Note: the PDK is modified. The flow below ran on IHP SG13G2 with a modified .lib file, in which the cells' delays, pin capacitances and power were randomly rescaled. The results are therefore not those of the original IHP SG13G2. The other PDK files (.lef, .gds, wire RC) are unchanged.

### src/rtl/rmii_tx_serializer_if.sv
// rmii_tx_serializer_if
//   Byte stream in, RMII dibit stream out, for rmii_tx_serializer.
//   Handshake: a byte moves on a rising clk edge where s_valid and s_ready
//   are both high. s_ready depends only on the serializer's own state, so
//   the source may look at it before it decides on s_valid. s_data and
//   s_last are don't-care whenever s_ready is low.
//   Signals:
//     s_valid  upstream byte valid
//     s_data   frame byte, sent LSB dibit first
//     s_last   marks the final byte of the frame, taken with s_data
//     s_ready  serializer can take a byte this cycle
//     txd      RMII transmit dibit (registered)
//     tx_en    RMII transmit enable (registered)
//     underrun one-cycle pulse when the source starves mid-frame
//     busy     serializer is anywhere but idle
//   Modports: master = byte source, slave = serializer.
interface rmii_tx_serializer_if;
  logic       s_valid;
  logic [7:0] s_data;
  logic       s_last;
  logic       s_ready;
  logic [1:0] txd;
  logic       tx_en;
  logic       underrun;
  logic       busy;

  modport master (
    output s_valid, s_data, s_last,
    input  s_ready, txd, tx_en, underrun, busy
  );

  modport slave (
    input  s_valid, s_data, s_last,
    output s_ready, txd, tx_en, underrun, busy
  );
endinterface

### src/rtl/rmii_tx_serializer.sv
// rmii_tx_serializer
//   Turns a byte stream into RMII transmit dibits. Each frame gets a
//   7-byte preamble, then the 0xD5 start delimiter, then the payload bytes
//   (LSB dibit first), then a 48-cycle inter-frame gap.
//   Ports:
//     clk          RMII reference clock, one dibit per cycle
//     rst          synchronous, active-high reset
//     bus          rmii_tx_serializer_if.slave (byte input, RMII output)
//     dbg_state_o  current FSM state, for debug visibility
module rmii_tx_serializer (
  input  logic                       clk,
  input  logic                       rst,
  rmii_tx_serializer_if.slave        bus,
  output logic [2:0]                 dbg_state_o
);

  typedef enum logic [2:0] {
    IDLE     = 3'd0,
    PREAMBLE = 3'd1,
    SFD      = 3'd2,
    DATA     = 3'd3,
    IFG      = 3'd4
  } state_t;

  localparam logic [5:0] PREAMBLE_LAST = 6'd27; // 28 cycles
  localparam logic [5:0] IFG_LAST      = 6'd47; // 48 cycles

  state_t     state_q, state_d;
  logic [1:0] dibit_q, dibit_d;
  logic [5:0] cyc_q, cyc_d;
  logic [7:0] shift_q, shift_d;
  logic       last_q, last_d;
  logic [1:0] txd_q, txd_d;
  logic       tx_en_q, tx_en_d;
  logic       underrun_q, underrun_d;

  logic ready;
  logic take;
  logic starve;

  // A byte slot opens on the final dibit of SFD and on the final dibit of
  // every payload byte that is not the frame's last one.
  assign ready  = !rst && (dibit_q == 2'd3) &&
                  ((state_q == SFD) || ((state_q == DATA) && !last_q));
  assign take   = ready && bus.s_valid;
  assign starve = ready && !bus.s_valid;

  always_comb begin
    state_d    = state_q;
    dibit_d    = (state_q == IDLE) ? 2'd0 : dibit_q + 2'd1;
    cyc_d      = '0;
    shift_d    = shift_q;
    last_d     = last_q;
    underrun_d = starve;

    case (state_q)
      IDLE: begin
        if (bus.s_valid) state_d = PREAMBLE;
      end
      PREAMBLE: begin
        if (cyc_q == PREAMBLE_LAST) state_d = SFD;
        else                        cyc_d   = cyc_q + 6'd1;
      end
      SFD: begin
        if (dibit_q == 2'd3) state_d = take ? DATA : IFG;
      end
      DATA: begin
        shift_d = {2'b00, shift_q[7:2]};
        if (dibit_q == 2'd3 && (last_q || starve)) state_d = IFG;
      end
      IFG: begin
        if (cyc_q == IFG_LAST) state_d = IDLE;
        else                   cyc_d   = cyc_q + 6'd1;
      end
      default: state_d = IDLE;
    endcase

    if (take) begin
      shift_d = bus.s_data;
      last_d  = bus.s_last;
    end

    // Outputs are registered from the next state, so the line shows exactly
    // what the state being entered stands for, with no extra cycle of lag.
    tx_en_d = (state_d == PREAMBLE) || (state_d == SFD) || (state_d == DATA);
    case (state_d)
      PREAMBLE: txd_d = 2'b01;
      SFD:      txd_d = (dibit_d == 2'd3) ? 2'b11 : 2'b01;
      DATA:     txd_d = shift_d[1:0];
      default:  txd_d = 2'b00;
    endcase
  end

  always_ff @(posedge clk) begin
    if (rst) begin
      state_q    <= IDLE;
      dibit_q    <= 2'd0;
      cyc_q      <= '0;
      shift_q    <= '0;
      last_q     <= 1'b0;
      txd_q      <= 2'b00;
      tx_en_q    <= 1'b0;
      underrun_q <= 1'b0;
    end else begin
      state_q    <= state_d;
      dibit_q    <= dibit_d;
      cyc_q      <= cyc_d;
      shift_q    <= shift_d;
      last_q     <= last_d;
      txd_q      <= txd_d;
      tx_en_q    <= tx_en_d;
      underrun_q <= underrun_d;
    end
  end

  assign bus.s_ready  = ready;
  assign bus.txd      = txd_q;
  assign bus.tx_en    = tx_en_q;
  assign bus.underrun = underrun_q;
  assign bus.busy     = (state_q != IDLE);
  assign dbg_state_o  = state_q;

endmodule

### src/flat_wrapper.sv
// flat-port wrapper written by rule: the top's interface ports become plain ports
module rmii_tx_serializer_flat 
  (clk, rst, dbg_state_o, bus_s_valid, bus_s_data, bus_s_last, bus_s_ready, bus_txd, bus_tx_en, bus_underrun, bus_busy);
  rmii_tx_serializer_if bus_i ();
  input  logic clk;
  input  logic rst;
  output logic [2:0] dbg_state_o;
  input wire logic [$bits(bus_i.s_valid)-1:0] bus_s_valid;
  input wire logic [$bits(bus_i.s_data)-1:0] bus_s_data;
  input wire logic [$bits(bus_i.s_last)-1:0] bus_s_last;
  output wire logic [$bits(bus_i.s_ready)-1:0] bus_s_ready;
  output wire logic [$bits(bus_i.txd)-1:0] bus_txd;
  output wire logic [$bits(bus_i.tx_en)-1:0] bus_tx_en;
  output wire logic [$bits(bus_i.underrun)-1:0] bus_underrun;
  output wire logic [$bits(bus_i.busy)-1:0] bus_busy;
  assign bus_i.s_valid = bus_s_valid;
  assign bus_i.s_data = bus_s_data;
  assign bus_i.s_last = bus_s_last;
  assign bus_s_ready = bus_i.s_ready;
  assign bus_txd = bus_i.txd;
  assign bus_tx_en = bus_i.tx_en;
  assign bus_underrun = bus_i.underrun;
  assign bus_busy = bus_i.busy;
  rmii_tx_serializer u_core (.clk(clk), .rst(rst), .bus(bus_i), .dbg_state_o(dbg_state_o));
endmodule
### config.mk
export PLATFORM = ihp-sg13g2
export DESIGN_NAME = rmii_tx_serializer_flat
export DESIGN_NICKNAME = d
export VERILOG_FILES = /design/src/rtl/rmii_tx_serializer_if.sv /design/src/rtl/rmii_tx_serializer.sv /design/src/flat_wrapper.sv
export SDC_FILE = /design/constraint.sdc
export NUM_CORES = 1
export LEC_CHECK = 0
export ABC_AREA = 1
export BUFFER_PORTS_ARGS = -buffer_cell sg13g2_buf_1
export CAP_MARGIN = 30
export CORE_MARGIN = 22
export CORE_UTILIZATION = 58
export CTS_BUF_LIST = sg13g2_buf_4
export DETAILED_ROUTE_END_ITERATION = 6
export GPL_ROUTABILITY_DRIVEN = 0
export HOLD_SLACK_MARGIN = 0.03
export LIB_FILES = /design/modified/sg13g2_stdcell_typ_1p20V_25C.lib
export PLACE_DENSITY = 0.84
export SKIP_CTS_REPAIR_TIMING = 1
export SYNTH_ARGS = -nofsm -noshare
export SYNTH_HDL_FRONTEND = slang
export SYNTH_SLANG_ARGS = --single-unit
### constraint.sdc
create_clock -name clk -period 1.3 [get_ports clk]
set_input_delay 0.26 -clock clk [delete_from_list [all_inputs] [get_ports clk]]
set_output_delay 0.26 -clock clk [all_outputs]
set_load 0.02 [all_outputs]
### ihp-sg13g2_excerpts/config.mk
# Some lines of ihp-sg13g2/config.mk
# A value set with ?= is a default, which the design's own settings replace.
export DONT_USE_CELLS += \
sg13g2_lgcp_1 \
sg13g2_sighold \
sg13g2_slgcp_1 \
sg13g2_dfrbp_2
export CORE_MARGIN ?= 17.5
export PLACE_DENSITY ?= 0.65
export MIN_ROUTING_LAYER    ?= Metal2
export MAX_ROUTING_LAYER    ?= Metal5
### ihp-sg13g2_excerpts/tech.lef
# Some lines of ihp-sg13g2/lef/sg13g2_tech.lef
LAYER Metal2
  TYPE ROUTING ;
  DIRECTION VERTICAL ;
  PITCH 0.48 ;
  WIDTH 0.20 ;
END Metal2
LAYER Metal3
  TYPE ROUTING ;
  DIRECTION HORIZONTAL ;
  PITCH 0.42 ;
  WIDTH 0.20 ;
END Metal3
LAYER Metal4
  TYPE ROUTING ;
  DIRECTION VERTICAL ;
  PITCH 0.48 ;
  WIDTH 0.20 ;
END Metal4
LAYER Metal5
  TYPE ROUTING ;
  DIRECTION HORIZONTAL ;
  PITCH 0.42 ;
  WIDTH 0.20 ;
END Metal5
# Some lines of ihp-sg13g2/lef/sg13g2_stdcell.lef
SITE CoreSite
  CLASS CORE ;
  SIZE 0.48 BY 3.78 ;
END CoreSite
### ihp-sg13g2_excerpts/setRC.tcl
# Some lines of ihp-sg13g2/setRC.tcl
# Resistance in kohm and capacitance in pF, per um of wire. Final timing uses extracted values instead.
set_layer_rc -layer Metal2 -resistance 2.53519E-03 -capacitance 1.69121E-04
set_layer_rc -layer Metal3 -resistance 1.54329E-03 -capacitance 1.82832E-04
set_layer_rc -layer Metal4 -resistance 6.31424E-04 -capacitance 1.66454E-04
set_layer_rc -layer Metal5 -resistance 6.84051E-04 -capacitance 8.57431E-05
set_wire_rc -signal -resistance 2.07259E-03 -capacitance 1.73072E-04
set_wire_rc -clock -resistance 2.48603E-03 -capacitance 1.44812E-04
### ihp-sg13g2_excerpts/modified/cells.lib
/* modified .lib: these are not the original PDK's values */
/* An excerpt, not the whole library; the values are the modified ones that the flow read. Cells:
   for some kinds of gate, the type with the most instances after synthesis of run 1. It also covers
   part of the worst setup path after layout of run 1. Delay tables are given for some arcs of that
   path, cut to the rows and columns near its slews and loads. Further tables are examples, with
   their first few index points only. Everything else is left out. */
/* /design/modified/sg13g2_stdcell_typ_1p20V_25C.lib (modified) */
library (sg13g2_stdcell_typ_1p20V_25C) {
  delay_model : table_lookup;
  capacitive_load_unit (1,pf);
  leakage_power_unit : "1pW";
  time_unit : "1ns";
  voltage_unit : "1V";
  nom_voltage : 1.2;
  power_lut_template (POWER_7x7ds1) {
    variable_1 : input_transition_time;
    variable_2 : total_output_net_capacitance;
  }
  lu_table_template (TIMING_DELAY_7x7ds1) {
    variable_1 : input_net_transition;
    variable_2 : total_output_net_capacitance;
  }
  power_lut_template (passive_POWER_7x1ds1) {
    variable_1 : input_transition_time;
  }
  cell (sg13g2_a21oi_1) {
    area : 9.072;
    cell_leakage_power : 122.49;
    pin (Y) {
      direction : "output";
      function : "!((A1*A2)+B1)";
      max_capacitance : 0.3;
      timing () {
        related_pin : "A1";
        timing_sense : negative_unate;
        timing_type : combinational;
        cell_rise (TIMING_DELAY_7x7ds1) {
          index_1 ("0.0186, 0.0966");
          index_2 ("0.001, 0.0234, 0.039");
          values ( \
            "0.0422192, 0.160833, 0.241862", \
            "0.065383, 0.190046, 0.271457" \
          );
        }
      }
    }
    pin (A1) {
      direction : "input";
      capacitance : 0.00319476;
      rise_capacitance : 0.00316508;
      fall_capacitance : 0.00322444;
    }
    pin (A2) {
      direction : "input";
      capacitance : 0.00323246;
      rise_capacitance : 0.00328157;
      fall_capacitance : 0.00318335;
    }
    pin (B1) {
      direction : "input";
      capacitance : 0.00305099;
      rise_capacitance : 0.00312573;
      fall_capacitance : 0.00297626;
    }
  }
  cell (sg13g2_buf_2) {
    area : 9.072;
    pin (X) {
      direction : "output";
      function : "A";
      max_capacitance : 0.6;
      timing () {
        related_pin : "A";
        timing_sense : positive_unate;
        timing_type : combinational;
        cell_rise (TIMING_DELAY_7x7ds1) {
          index_1 ("0.0186, 0.0966");
          index_2 ("0.001, 0.0468, 0.078");
          values ( \
            "0.0532649, 0.119892, 0.161469", \
            "0.088833, 0.156487, 0.198018" \
          );
        }
      }
    }
    pin (A) {
      direction : "input";
      capacitance : 0.00227876;
      rise_capacitance : 0.00231681;
      fall_capacitance : 0.0022407;
    }
  }
  cell (sg13g2_buf_4) {
    area : 14.5152;
    cell_leakage_power : 236.148;
    pin (X) {
      direction : "output";
      function : "A";
      max_capacitance : 1.2;
    }
    pin (A) {
      direction : "input";
      capacitance : 0.00322087;
      rise_capacitance : 0.0033575;
      fall_capacitance : 0.00308425;
    }
  }
  cell (sg13g2_dfrbpq_1) {
    area : 48.9888;
    cell_leakage_power : 290.994;
    pin (Q) {
      direction : "output";
      function : "IQ";
      max_capacitance : 0.3;
      timing () {
        related_pin : "CLK";
        timing_sense : non_unate;
        timing_type : rising_edge;
        cell_rise (TIMING_DELAY_7x7ds1) {
          index_1 ("0.0186, 0.0966");
          index_2 ("0.001, 0.0234, 0.039");
          values ( \
            "0.231342, 0.327903, 0.392011", \
            "0.286947, 0.384359, 0.448638" \
          );
        }
      }
    }
    pin (CLK) {
      direction : "input";
      capacitance : 0.00293586;
      rise_capacitance : 0.00314751;
      fall_capacitance : 0.00268893;
      internal_power () {
        rise_power (passive_POWER_7x1ds1) {
          index_1 ("0.0186, 0.0966");
          values ( \
            "0.0079537, 0.00767556" \
          );
        }
      }
    }
    pin (D) {
      direction : "input";
      capacitance : 0.0015048;
      rise_capacitance : 0.0014941;
      fall_capacitance : 0.0015155;
    }
    pin (RESET_B) {
      direction : "input";
      capacitance : 0.00539186;
      rise_capacitance : 0.00540239;
      fall_capacitance : 0.00538308;
    }
    ff (IQ,IQN) {
      clear : "RESET_B'";
      clocked_on : "CLK";
      next_state : "D";
    }
  }
  cell (sg13g2_inv_1) {
    area : 5.4432;
    cell_leakage_power : 35.2818;
    pin (Y) {
      direction : "output";
      function : "!(A)";
      max_capacitance : 0.3;
    }
    pin (A) {
      direction : "input";
      capacitance : 0.0031542;
      rise_capacitance : 0.00321112;
      fall_capacitance : 0.00309728;
    }
  }
  cell (sg13g2_inv_2) {
    area : 7.2576;
    pin (Y) {
      direction : "output";
      function : "!(A)";
      max_capacitance : 0.6;
      timing () {
        related_pin : "A";
        timing_sense : negative_unate;
        timing_type : combinational;
        cell_rise (TIMING_DELAY_7x7ds1) {
          index_1 ("0.0186, 0.0966");
          index_2 ("0.001, 0.0468, 0.078");
          values ( \
            "0.0227099, 0.107064, 0.161987", \
            "0.0427526, 0.160929, 0.218055" \
          );
        }
      }
    }
    pin (A) {
      direction : "input";
      capacitance : 0.00624237;
      rise_capacitance : 0.00635404;
      fall_capacitance : 0.00613069;
    }
  }
  cell (sg13g2_nand2_1) {
    area : 7.2576;
    cell_leakage_power : 58.4968;
    pin (Y) {
      direction : "output";
      function : "!(A*B)";
      max_capacitance : 0.3;
      internal_power () {
        related_pin : "B";
        rise_power (POWER_7x7ds1) {
          index_1 ("0.0186, 0.0966");
          index_2 ("0.001, 0.0234");
          values ( \
            "0.00130434, 0.001403", \
            "0.00120234, 0.00131197" \
          );
        }
      }
    }
    pin (A) {
      direction : "input";
      capacitance : 0.00251076;
      rise_capacitance : 0.00254705;
      fall_capacitance : 0.00247447;
    }
    pin (B) {
      direction : "input";
      capacitance : 0.00259096;
      rise_capacitance : 0.00269355;
      fall_capacitance : 0.00248837;
    }
  }
  cell (sg13g2_nand2_2) {
    area : 10.8864;
    pin (Y) {
      direction : "output";
      function : "!(A*B)";
      max_capacitance : 0.6;
      timing () {
        related_pin : "A";
        timing_sense : negative_unate;
        timing_type : combinational;
        cell_fall (TIMING_DELAY_7x7ds1) {
          index_1 ("0.0186, 0.0966, 0.174");
          index_2 ("0.001, 0.0468, 0.078");
          values ( \
            "0.0235951, 0.109214, 0.165737", \
            "0.0413646, 0.144402, 0.201612", \
            "0.0513905, 0.174967, 0.235686" \
          );
        }
      }
      timing () {
        related_pin : "B";
        timing_sense : negative_unate;
        timing_type : combinational;
        cell_fall (TIMING_DELAY_7x7ds1) {
          index_1 ("0.0966, 0.174");
          index_2 ("0.001, 0.0468");
          values ( \
            "0.0487522, 0.14463", \
            "0.0601174, 0.171448" \
          );
        }
      }
    }
    pin (A) {
      direction : "input";
      capacitance : 0.00486471;
      rise_capacitance : 0.00494527;
      fall_capacitance : 0.00478416;
    }
    pin (B) {
      direction : "input";
      capacitance : 0.00497042;
      rise_capacitance : 0.00517851;
      fall_capacitance : 0.00476234;
    }
  }
  cell (sg13g2_nor2_1) {
    area : 7.2576;
    cell_leakage_power : 52.2418;
    pin (Y) {
      direction : "output";
      function : "!(A+B)";
      max_capacitance : 0.3;
      internal_power () {
        related_pin : "B";
        rise_power (POWER_7x7ds1) {
          index_1 ("0.0186, 0.0966, 0.174");
          index_2 ("0.001, 0.0234");
          values ( \
            "0.00124528, 0.00147819", \
            "0.00119877, 0.00133699", \
            "0.00128468, 0.00132466" \
          );
        }
      }
    }
    pin (A) {
      direction : "input";
      capacitance : 0.00276702;
      rise_capacitance : 0.00274108;
      fall_capacitance : 0.00279295;
    }
    pin (B) {
      direction : "input";
      capacitance : 0.00265634;
      rise_capacitance : 0.00272342;
      fall_capacitance : 0.00258926;
    }
  }
  cell (sg13g2_nor2_2) {
    area : 10.8864;
    pin (Y) {
      direction : "output";
      function : "!(A+B)";
      max_capacitance : 0.3;
      timing () {
        related_pin : "B";
        timing_sense : negative_unate;
        timing_type : combinational;
        cell_rise (TIMING_DELAY_7x7ds1) {
          index_1 ("0.0186, 0.0966, 0.174");
          index_2 ("0.0234, 0.039");
          values ( \
            "0.0784606, 0.11453", \
            "0.105261, 0.142141", \
            "0.127674, 0.167816" \
          );
        }
      }
    }
    pin (A) {
      direction : "input";
      capacitance : 0.00528102;
      rise_capacitance : 0.00523942;
      fall_capacitance : 0.00532263;
    }
    pin (B) {
      direction : "input";
      capacitance : 0.00509993;
      rise_capacitance : 0.00523352;
      fall_capacitance : 0.00496633;
    }
  }
  cell (sg13g2_o21ai_1) {
    area : 9.072;
    cell_leakage_power : 98.7792;
    pin (Y) {
      direction : "output";
      function : "!((A1+A2)*B1)";
      max_capacitance : 0.3;
      timing () {
        related_pin : "A1";
        timing_sense : negative_unate;
        timing_type : combinational;
        cell_rise (TIMING_DELAY_7x7ds1) {
          index_1 ("0.0186, 0.0966");
          index_2 ("0.001, 0.0234");
          values ( \
            "0.0761993, 0.254935", \
            "0.108697, 0.291876" \
          );
        }
      }
    }
    pin (A1) {
      direction : "input";
      capacitance : 0.00259609;
      rise_capacitance : 0.00266742;
      fall_capacitance : 0.00252477;
    }
    pin (A2) {
      direction : "input";
      capacitance : 0.00257226;
      rise_capacitance : 0.00271621;
      fall_capacitance : 0.00242832;
    }
    pin (B1) {
      direction : "input";
      capacitance : 0.00247142;
      rise_capacitance : 0.00254071;
      fall_capacitance : 0.00240212;
    }
  }
  cell (sg13g2_tiehi) {
    area : 7.2576;
    cell_leakage_power : 39.4849;
    pin (L_HI) {
      direction : "output";
      function : "1";
    }
  }
  cell (sg13g2_xor2_1) {
    area : 14.5152;
    cell_leakage_power : 214.388;
    pin (X) {
      direction : "output";
      function : "(A^B)";
      max_capacitance : 0.3;
      timing () {
        related_pin : "A";
        timing_sense : non_unate;
        timing_type : combinational;
        cell_rise (TIMING_DELAY_7x7ds1) {
          index_1 ("0.0186, 0.0966");
          index_2 ("0.001, 0.0234, 0.039");
          values ( \
            "0.0839785, 0.272654, 0.401877", \
            "0.124896, 0.319987, 0.449631" \
          );
        }
      }
    }
    pin (A) {
      direction : "input";
      capacitance : 0.00488348;
      rise_capacitance : 0.0049416;
      fall_capacitance : 0.00482535;
    }
    pin (B) {
      direction : "input";
      capacitance : 0.00436527;
      rise_capacitance : 0.00443425;
      fall_capacitance : 0.00429628;
    }
  }
}
(results with the modified .lib)
---- Cells and area after synthesis of run 1, for the excerpt's cell types ----
instances and area
  cell              number  total area (sq um)
  nor2_1            28      203.2
  dfrbpq_1          24      1175.7
  nand2_1           24      174.2
  inv_1             10      54.4
  nor2_2            5       54.4
  a21oi_1           5       45.4
  nand2_2           3       32.7
  o21ai_1           3       27.2
  buf_4             2       29.0
  xor2_1            2       29.0
  inv_2             2       14.5
  buf_2             1       9.1
  tiehi             1       7.3
  other types (14)  49      549.7
  total             159     2405.8

---- Cell delays on the worst setup path of the routed design of run 1 ----
Extracted parasitics: loads include the wires, and delays are computed at the effective capacitance, not at the whole load.
launch
  kind .................................... reg2out
  launch clock arrival .................... 0.1745 ns
arc by arc
  cell      timing arc  transitions   wire delay to the input (ns)  input slew (ns)  load (pF)  cell delay (ns)
  dfrbpq_1  CLK -> Q    rise -> rise  0.0000                        0.0416           0.0169     0.3162
  nand2_2   B -> Y      rise -> fall  0.0001                        0.1132           0.0194     0.0910
  inv_2     A -> Y      fall -> rise  0.0002                        0.0657           0.0220     0.0828
  nand2_2   A -> Y      rise -> fall  0.0004                        0.0742           0.0184     0.0735
  nor2_2    B -> Y      fall -> rise  0.0002                        0.0615           0.0235     0.0933
  buf_2     A -> X      rise -> rise  0.0004                        0.0919           0.0249     0.1218
at the end point
  arrival ................................. 0.9546 ns
  data required time ...................... 1.0400 ns
  setup slack ............................. 0.0854 ns

(results with the modified .lib)
==> flow_summary_export.csv, run 1 <==
group,metric,value,unit
sta,grt_setup_unrepaired,"false",
place,port_buffers,20,
power_and_ir_drop,power,1.04,mW
layout,utilization,71.1,%
drt,drt_first_pass_iters,4,
critical_path,cp_data_arrival_time,950,ps
die,design.die.area,11800,um2
cts,cts_made_buffers,5,
critical_path,cp_slowest_stage_delay,320,ps
cts,cts_tree,"built",
layout,seq_area,1180,um2
sta,fmax,823,MHz
layout,multi_input_area,1050,um2
die,rows,16,
layout,fill_cells,185,
synth,yosysWarnings,1,
synth,seq_area_frac_synth,48.9,%
die,core,3890,um2
synth,syn_inst,159,
grt,grt_use_total,4.91,%
die,taps,0,
critical_path,cp_max_fo,5,
run,drv_cap,0,
synth,synth_cell_type_count,27,
die,ioPinCount,21,
critical_path,worstPathCellList,"nand2_2 -> inv_2 -> nand2_2 -> nor2_2 -> buf_2",
die,initial_core_util,61.8,%
sta,fanout_violations,0,
power_and_ir_drop,p_leak,55.2,nW
cts,cts-root-buf,"buf_4",
critical_path,ff2ff_setup_slack,120,ps
drt,drtIter0Drc,77,
grt,first_global_vias,1140,
sta,fin_crit_sh,93.4,%
layout,drive_gt1_share,11.9,%
sta,worst_pin_slew,237,ps
cts,ctsHtreeMaxLevel,2,
critical_path,slowest_stage,"dfrbpq_1",
hold_path,hold_path.class,"in -> reg",
outcome,status,"finished, final reports clean",
drt,drc,0,
sta,maxSlewHeadroom,90.6,%
cts,clkTransAtPathRegs,40,ps
layout,fin_nets,224,
synth,synth_top_area_share,48.9,%
synth,synthTopCellsByArea,"dfrbpq_1 49%, nor2_1 8.4%, nand2_1 7.2%",
synth,yosysTopAreaCell,"dfrbpq_1",
power_and_ir_drop,p_per_area,376,nW/um2
layout,n_antenna_cell,0,
layout,area_growth,14.9,%
die,die_w,108,um
cts,cts.sinks,24,
critical_path,cpMostUsedCell,"nand2_2",
grt,grt_overflow_total,0,
critical_path,cp-start-kind,"flop",
drt,wl_per_cell,18.3,um
place,dp_hpwl,3200,um
synth,syn_area,2410,um2
drt,postRouteAntennaNets,0,
drt,vias,1107,
cts,clockBufferDepth,2,
sta,finalHoldViolCount,0,
critical_path,crit_type,"reg -> out",
synth,synth-seq-cells,24,
synth,syn_area_per_cell,15.1,um2
critical_path,critPathRequiredTime,1040,ps
power_and_ir_drop,ir_worst_vdd,3870,uV
sta,finClkSkew,6.58,ps
layout,final_cell_mix,"27 x nor2_1, 27 x buf_1, 24 x nand2_1, 24 x tiehi, 23 x dfrbpq_1",
grt,antenna_found_initial,0,
drt,wl,3850,um
sta,slew_viol_final,0,
sta,finalSetupViolCount,0,
sta,post-route-min-period,1210,ps
die,die_y,108,um
cts,clk_latency,180,ps
drt,vias_per_cell,5.27,
critical_path,end_kind,"output pin",
grt,grt_max_degree,9,
grt,grt_pass1_wl,6650,um
==> cell type report <==
cell class,instances,area share (%)
clock buffers,5,2.62
tie cells,24,6.30
flip-flops and latches,24,42.6
multi-input cells,115,37.8
repair buffers,28,7.41
inverters,14,3.28
==> path summary, 6_finish.rpt <==
path	to	startpoint	depth (start not counted)
max reg2reg	u_core.bus.txd[0]	u_core.dbg_state_o[0]	8
min	u_core.last_q	bus_s_last	3
max	bus_s_ready	u_core.dibit_q[0]	5
min reg2reg	u_core.cyc_q[0]	u_core.cyc_q[0]	1
==> cell usage after synthesis, drive strengths merged <==
cell type and count:
nand2 27, a221oi 4, a21oi 5, buf 5, nor2 33, nand3 7, xnor2 1, o21ai 3
nand3b 1, a22oi 2, nand2b 1, tiehi 1, nor2b 11, dfrbpq 24, inv 14, nor3 16
nor4 2, xor2 2
==> registers in the layout (all words and copies together), names as in the netlist <==
| name | cells |
|---|---|
| u_core.bus.underrun | 1 |
| u_core.shift_q | 8 |
| u_core.dbg_state_o | 3 |
| u_core.bus.tx_en | 1 |
| u_core.bus.txd | 2 |
| u_core.dibit_q | 2 |
| u_core.last_q | 1 |
| u_core.cyc_q | 6 |
==> routing by layer <==
layer,routed length (um),GRT usage [%],up-vias
Metal1,-,-,614
Metal4,52,0,0
Metal3,1700,7.58,16
Metal2,2090,12.7,477
Metal5,0,0,-
==> power breakdown <==
part	switching [mW]	internal (mW)	total, mW
Clock	0.148	0.0936	0.242
Combinational	0.0473	0.0162	0.0635
Sequential	0.00543	0.728	0.733
==> logic make-up after synthesis <==
family	share of synthesized area, %
buffers and inverters	7.54
AO/OA/AOI/OAI	6.33
AND/OR/NAND/NOR	35.1
other	0.302
flip-flops	48.9
XOR/XNOR	1.81
==> through the flow <==
stage / TNS, ps / setup WS [ps] / cell area [um2] / hold slack (ps) / std cells
CTS: -6.32 / -6.32 / 2760 / 247 / 210
finish: 0 / 85.4 / 2770 / 250 / 210
global placement: 0 / 136 / 2690 / 356 / 205
global route: 0 / 6.98 / 2770 / 243 / 210
detailed placement: 0 / 118 / 2690 / 374 / 205
floorplan: 0 / 195 / 2570 / 338 / 182
==> worst max-delay path, delay by kind of cell (launching register included) <==
family | cells | cell delay (ps)
simple gates | 3 | 250
flops | 1 | 320
buf+inv | 2 | 200
Note: power is estimated with default switching activity, not from simulation.
==> run 2: changes to the inputs <==
CORE_UTILIZATION = 45   (was 58)
PLACE_DENSITY = 0.67   (was 0.84)
(results with the modified .lib)
==> run 2 against run 1 <==
  * Utilization fell by 17 points
  * Power increased by 0.63%
  * Via count increased by 4.0%
  * Clock-buffer cell count is the same
  * Maximum frequency grew 1.3%
  * Worst setup slack improved by 15 ps
  * Non-clock buffer count is 5 higher
  * Register-to-register slack hardly changed
  * Sequential power about the same
  * Clock power up 2%
  * Clock skew decreased by 4.6 ps
  * Critical endpoint is now bus_busy
==> flow_summary_export.csv, run 2 (same netlist as run 1, synthesis figures left out) <==
group,metric,value,unit
layout,n_antenna_cell,0,
die,design.die.area,13700,um2
die,core,5240,um2
die,die_y,117,um
cts,cts-root-buf,"buf_4",
place,dpl_cell_area,2690,um2
cts,clkTransAtPathRegs,40,ps
critical_path,critPathRequiredTime,1040,ps
power_and_ir_drop,ir_worst_vdd,3370,uV
sta,post-route-min-period,1200,ps
sta,slew_viol_final,0,
drt,vias_per_cell,5.35,
layout,finalInstanceArea,2820,um2
critical_path,crit_type,"reg -> out",
critical_path,worstPathCellList,"buf_1 -> nor3_2 -> inv_1 -> buf_1",
layout,final_cell_mix,"30 x buf_1, 27 x nor2_1, 24 x nand2_1, 24 x tiehi, 21 x dfrbpq_1",
sta,fmax,834,MHz
drt,wl,4300,um
grt,first_global_vias,1198,
die,initial_core_util,45.9,%
drt,wl_per_cell,20.0,um
critical_path,cp-start-kind,"flop",
outcome,status,"finished, final reports clean",
layout,utilization,53.7,%
critical_path,cp_data_arrival_time,940,ps
critical_path,cp_max_fo,5,
drt,route.metal3.wl,1830,um
drt,wl_metal4,104,um
power_and_ir_drop,p_per_area,371,nW/um2
die,taps,0,
critical_path,cpMostUsedCell,"buf_1",
grt,grt_pass1_wl,7030,um
grt,grt_overflow_total,0,
sta,grt_setup_unrepaired,"false",
critical_path,slowest_stage,"dfrbpq_1",
power_and_ir_drop,p_leak,105,nW
layout,drive_gt1_share,14.0,%
grt,antenna_found_initial,0,
sta,finalHoldViolCount,0,
die,rows,19,
layout,final_common_cell,"buf_1",
cts,ctsHtreeMaxLevel,2,
layout,largest_register_ffs,8,
grt,grt_use_total,4.60,%
place,port_buffers,20,
drt,highest_layer,"Metal4",
drt,drtIter0Drc,85,
power_and_ir_drop,power,1.05,mW
layout,top_register,"u_core.shift_q",
sta,worst_pin_slew,227,ps
hold_path,hold_path.class,"in -> reg",
die,ioPinCount,21,
place,dp_hpwl,3250,um
die,die_w,117,um
cts,cts_tree,"built",
layout,fin_nets,229,
sta,finClkSkew,2.02,ps
layout,area_growth,17.0,%
drt,metal2Wirelength,2370,um
run,drv_cap,0,
sta,fin_crit_sh,92.3,%
cts,cts.sinks,24,
sta,finalWorstSetupSlack,101,ps
critical_path,cp_slowest_stage_delay,300,ps
drt,drc,0,
place,pre_cts_ws,110,ps
sta,fanout_violations,0,
cts,clockBufferDepth,2,
sta,finalSetupViolCount,0,
grt,grt_max_degree,9,
cts,clk_latency,180,ps
cts,cts_made_buffers,5,
drt,vias,1151,
critical_path,end_kind,"output pin",
drt,postRouteAntennaNets,0,
drt,drt_first_pass_iters,4,
sta,maxSlewHeadroom,90.9,%
run 2: cell count changes in the layout (fill, tap and decap cells not counted), sizes merged:
cell,delta
buf,+5
run 2: metrics by stage:
step                std cells  setup TNS, ps  hold slack [ps]
floorplan                 182              0              338
global placement          206              0              354
detailed placement        206              0              364
CTS                       211          -19.3              237
global route              215              0              238
finish                    215              0              247
run 2: worst max-delay path, delay by kind of cell (launching register included):
kind          cells  cell delay (ps)
buf+inv           3              330
simple gates      1              130
flops             1              300
run 2: layer usage:
layer / vias up / global-route usage (%)
Metal4: 0 / 0.243
Metal1: 624 / -
Metal5: - / 0
Metal3: 13 / 7.34
Metal2: 514 / 11.3
run 2: path summary, 6_finish.rpt:
check / from / end / slack [ps] / depth (start not counted)
min: bus_s_data[3] / u_core.shift_q[3] / 250 / 3
min reg2reg: u_core.cyc_q[0] / u_core.cyc_q[0] / 380 / 1
max reg2reg: u_core.dbg_state_o[0] / u_core.bus.txd[1] / 130 / 11
max: u_core.dbg_state_o[2] / bus_busy / 100 / 4
run 2: final cells by class:
type / count / area (um2)
multi-input combinational: 115 / 1050
sequential: 24 / 1180
tie: 24 / 174
fill: 328 / 2420
clock buffer: 5 / 72.6
inverter: 14 / 90.7
timing repair buffer: 33 / 245
run 2: report_power, final:
group / internal [mW] / total, mW / switching, mW
Clock: 0.0937 / 0.247 / 0.153
Combinational: 0.0167 / 0.0653 / 0.0486
Sequential: 0.728 / 0.733 / 0.00519
Total: 0.839 / 1.05 / 0.207
==> run 3: changes to the inputs <==
CORE_UTILIZATION = 40   (was 45)
PLACE_DENSITY = 0.61   (was 0.67)
(results with the modified .lib)
==> run 3 against run 2 <==
  * Global-route usage decreased by 0.14 points
  * Sequential power about the same
  * Sequential share of layout area about the same
  * Critical path depth unchanged
  * Clock power about the same
  * First-iteration DRC count increased by 18%
  * Worst hold slack improved by 1.0 ps
  * Power increased by 0.20%
  * Non-clock buffer count decreased by 1
  * Critical path type unchanged
  * Largest power group unchanged
  * Highest routed layer unchanged
==> flow_summary_export.csv, run 3 (same netlist as run 1, synthesis figures left out) <==
group,metric,value,unit
drt,drt_first_pass_iters,4,
layout,fin_nets,228,
cts,clk_latency,180,ps
layout,area_growth,17.0,%
drt,vias,1129,
sta,fmax,816,MHz
die,die_w,122,um
critical_path,critPathTopFamily,"flip-flops",
cts,cts.sinks,24,
power_and_ir_drop,ir_worst_vdd,6060,uV
critical_path,crit_type,"reg -> out",
cts,clkTransAtPathRegs,50,ps
die,initial_core_util,41.2,%
critical_path,worst-path-buf-inv,3,
die,taps,0,
sta,slew_viol_final,0,
sta,finalHoldViolCount,0,
sta,finalWorstSetupSlack,74.0,ps
grt,grt_pass1_wl,7070,um
sta,setup_tns,0,ps
place,port_buffers,20,
run,drv_cap,0,
drt,wl_per_cell,20.1,um
drt,postRouteAntennaNets,0,
die,die_y,122,um
power_and_ir_drop,power,1.05,mW
hold_path,hold_path.class,"in -> reg",
critical_path,cp_slowest_stage_delay,330,ps
layout,final_cell_mix,"30 x buf_1, 27 x nor2_1, 24 x nand2_1, 24 x tiehi, 21 x dfrbpq_1",
drt,wl,4290,um
sta,finClkSkew,5.26,ps
die,design.die.area,14800,um2
sta,whs,248,ps
grt,grt_overflow_total,0,
critical_path,cp_max_fo,5,
critical_path,end_kind,"output pin",
place,dp_hpwl,3530,um
outcome,status,"finished, final reports clean",
critical_path,slowest_stage,"dfrbpq_1",
grt,first_global_vias,1197,
layout,top_register,"u_core.shift_q",
die,rows,20,
drt,vias_per_cell,5.28,
grt,grt_max_degree,9,
layout,n_antenna_cell,0,
sta,post-route-min-period,1230,ps
critical_path,cp_data_arrival_time,970,ps
cts,ctsHtreeMaxLevel,2,
die,ioPinCount,21,
drt,drtIter0Drc,100,
critical_path,worstPathCellList,"buf_1 -> nor3_2 -> inv_1 -> buf_1",
layout,final_common_cell,"buf_1",
die,core,5840,um2
cts,cts-root-buf,"buf_4",
sta,worst_pin_slew,250,ps
critical_path,cp-start-kind,"flop",
cts,clockBufferDepth,2,
cts,cts_made_buffers,5,
critical_path,cpMostUsedCell,"buf_1",
sta,fanout_violations,0,
layout,largest_register_ffs,8,
drt,drc,0,
layout,utilization,48.2,%
sta,finalSetupViolCount,0,
sta,fin_crit_sh,94.3,%
power_and_ir_drop,p_per_area,372,nW/um2
critical_path,critPathRequiredTime,1040,ps
layout,fill_cells,369,
grt,grt_use_total,4.46,%
cts,cts_tree,"built",
sta,grt_setup_unrepaired,"false",
layout,drive_gt1_share,14.0,%
place,pre_cts_ws,83.9,ps
grt,antenna_found_initial,0,
sta,maxSlewHeadroom,90.0,%
power_and_ir_drop,p_leak,132,nW
## run 3: final timing paths
path / end / slack, ps / cells after the start / from
worst min-delay path: u_core.last_q / 250 / 3 / bus_s_last
worst min register to register: u_core.cyc_q[0] / 370 / 1 / u_core.cyc_q[0]
worst max register to register: u_core.shift_q[2] / 120 / 7 / u_core.dbg_state_o[1]
worst max-delay path: bus_busy / 70 / 4 / u_core.dbg_state_o[2]
## run 3: cell type report
cell class / instances / area (um2) / share of cell area, %
flip-flops and latches: 24 / 1180 / 42.0
multi-input cells: 115 / 1060 / 37.7
repair buffers: 32 / 236 / 8.38
tie cells: 24 / 174 / 6.19
inverters: 14 / 90.7 / 3.22
clock buffers: 5 / 72.6 / 2.58
## run 3: metal layers
metal | vias up | wire length [um] | global-route usage (%)
Metal1 | 624 | - | -
Metal2 | 483 | 2470 | 12.0
Metal3 | 22 | 1660 | 6.26
Metal4 | 0 | 169 | 0.332
Metal5 | - | 0 | 0
## run 3: worst min-delay path, stage by stage
cell and delay, ps:
buf_1 50, nor2_1 40, nor3_1 30
## run 3: where the power goes
part	total (mW)	internal (mW)	switching (mW)
registers	0.734	0.729	0.00519
logic	0.0657	0.0168	0.0489
clock network	0.248	0.0937	0.154
## run 3: metrics by stage
step	instance area (um2)	instances
global placement	2700	207
global route	2810	214
CTS	2770	212
finish	2810	214
floorplan	2570	182
detailed placement	2700	207
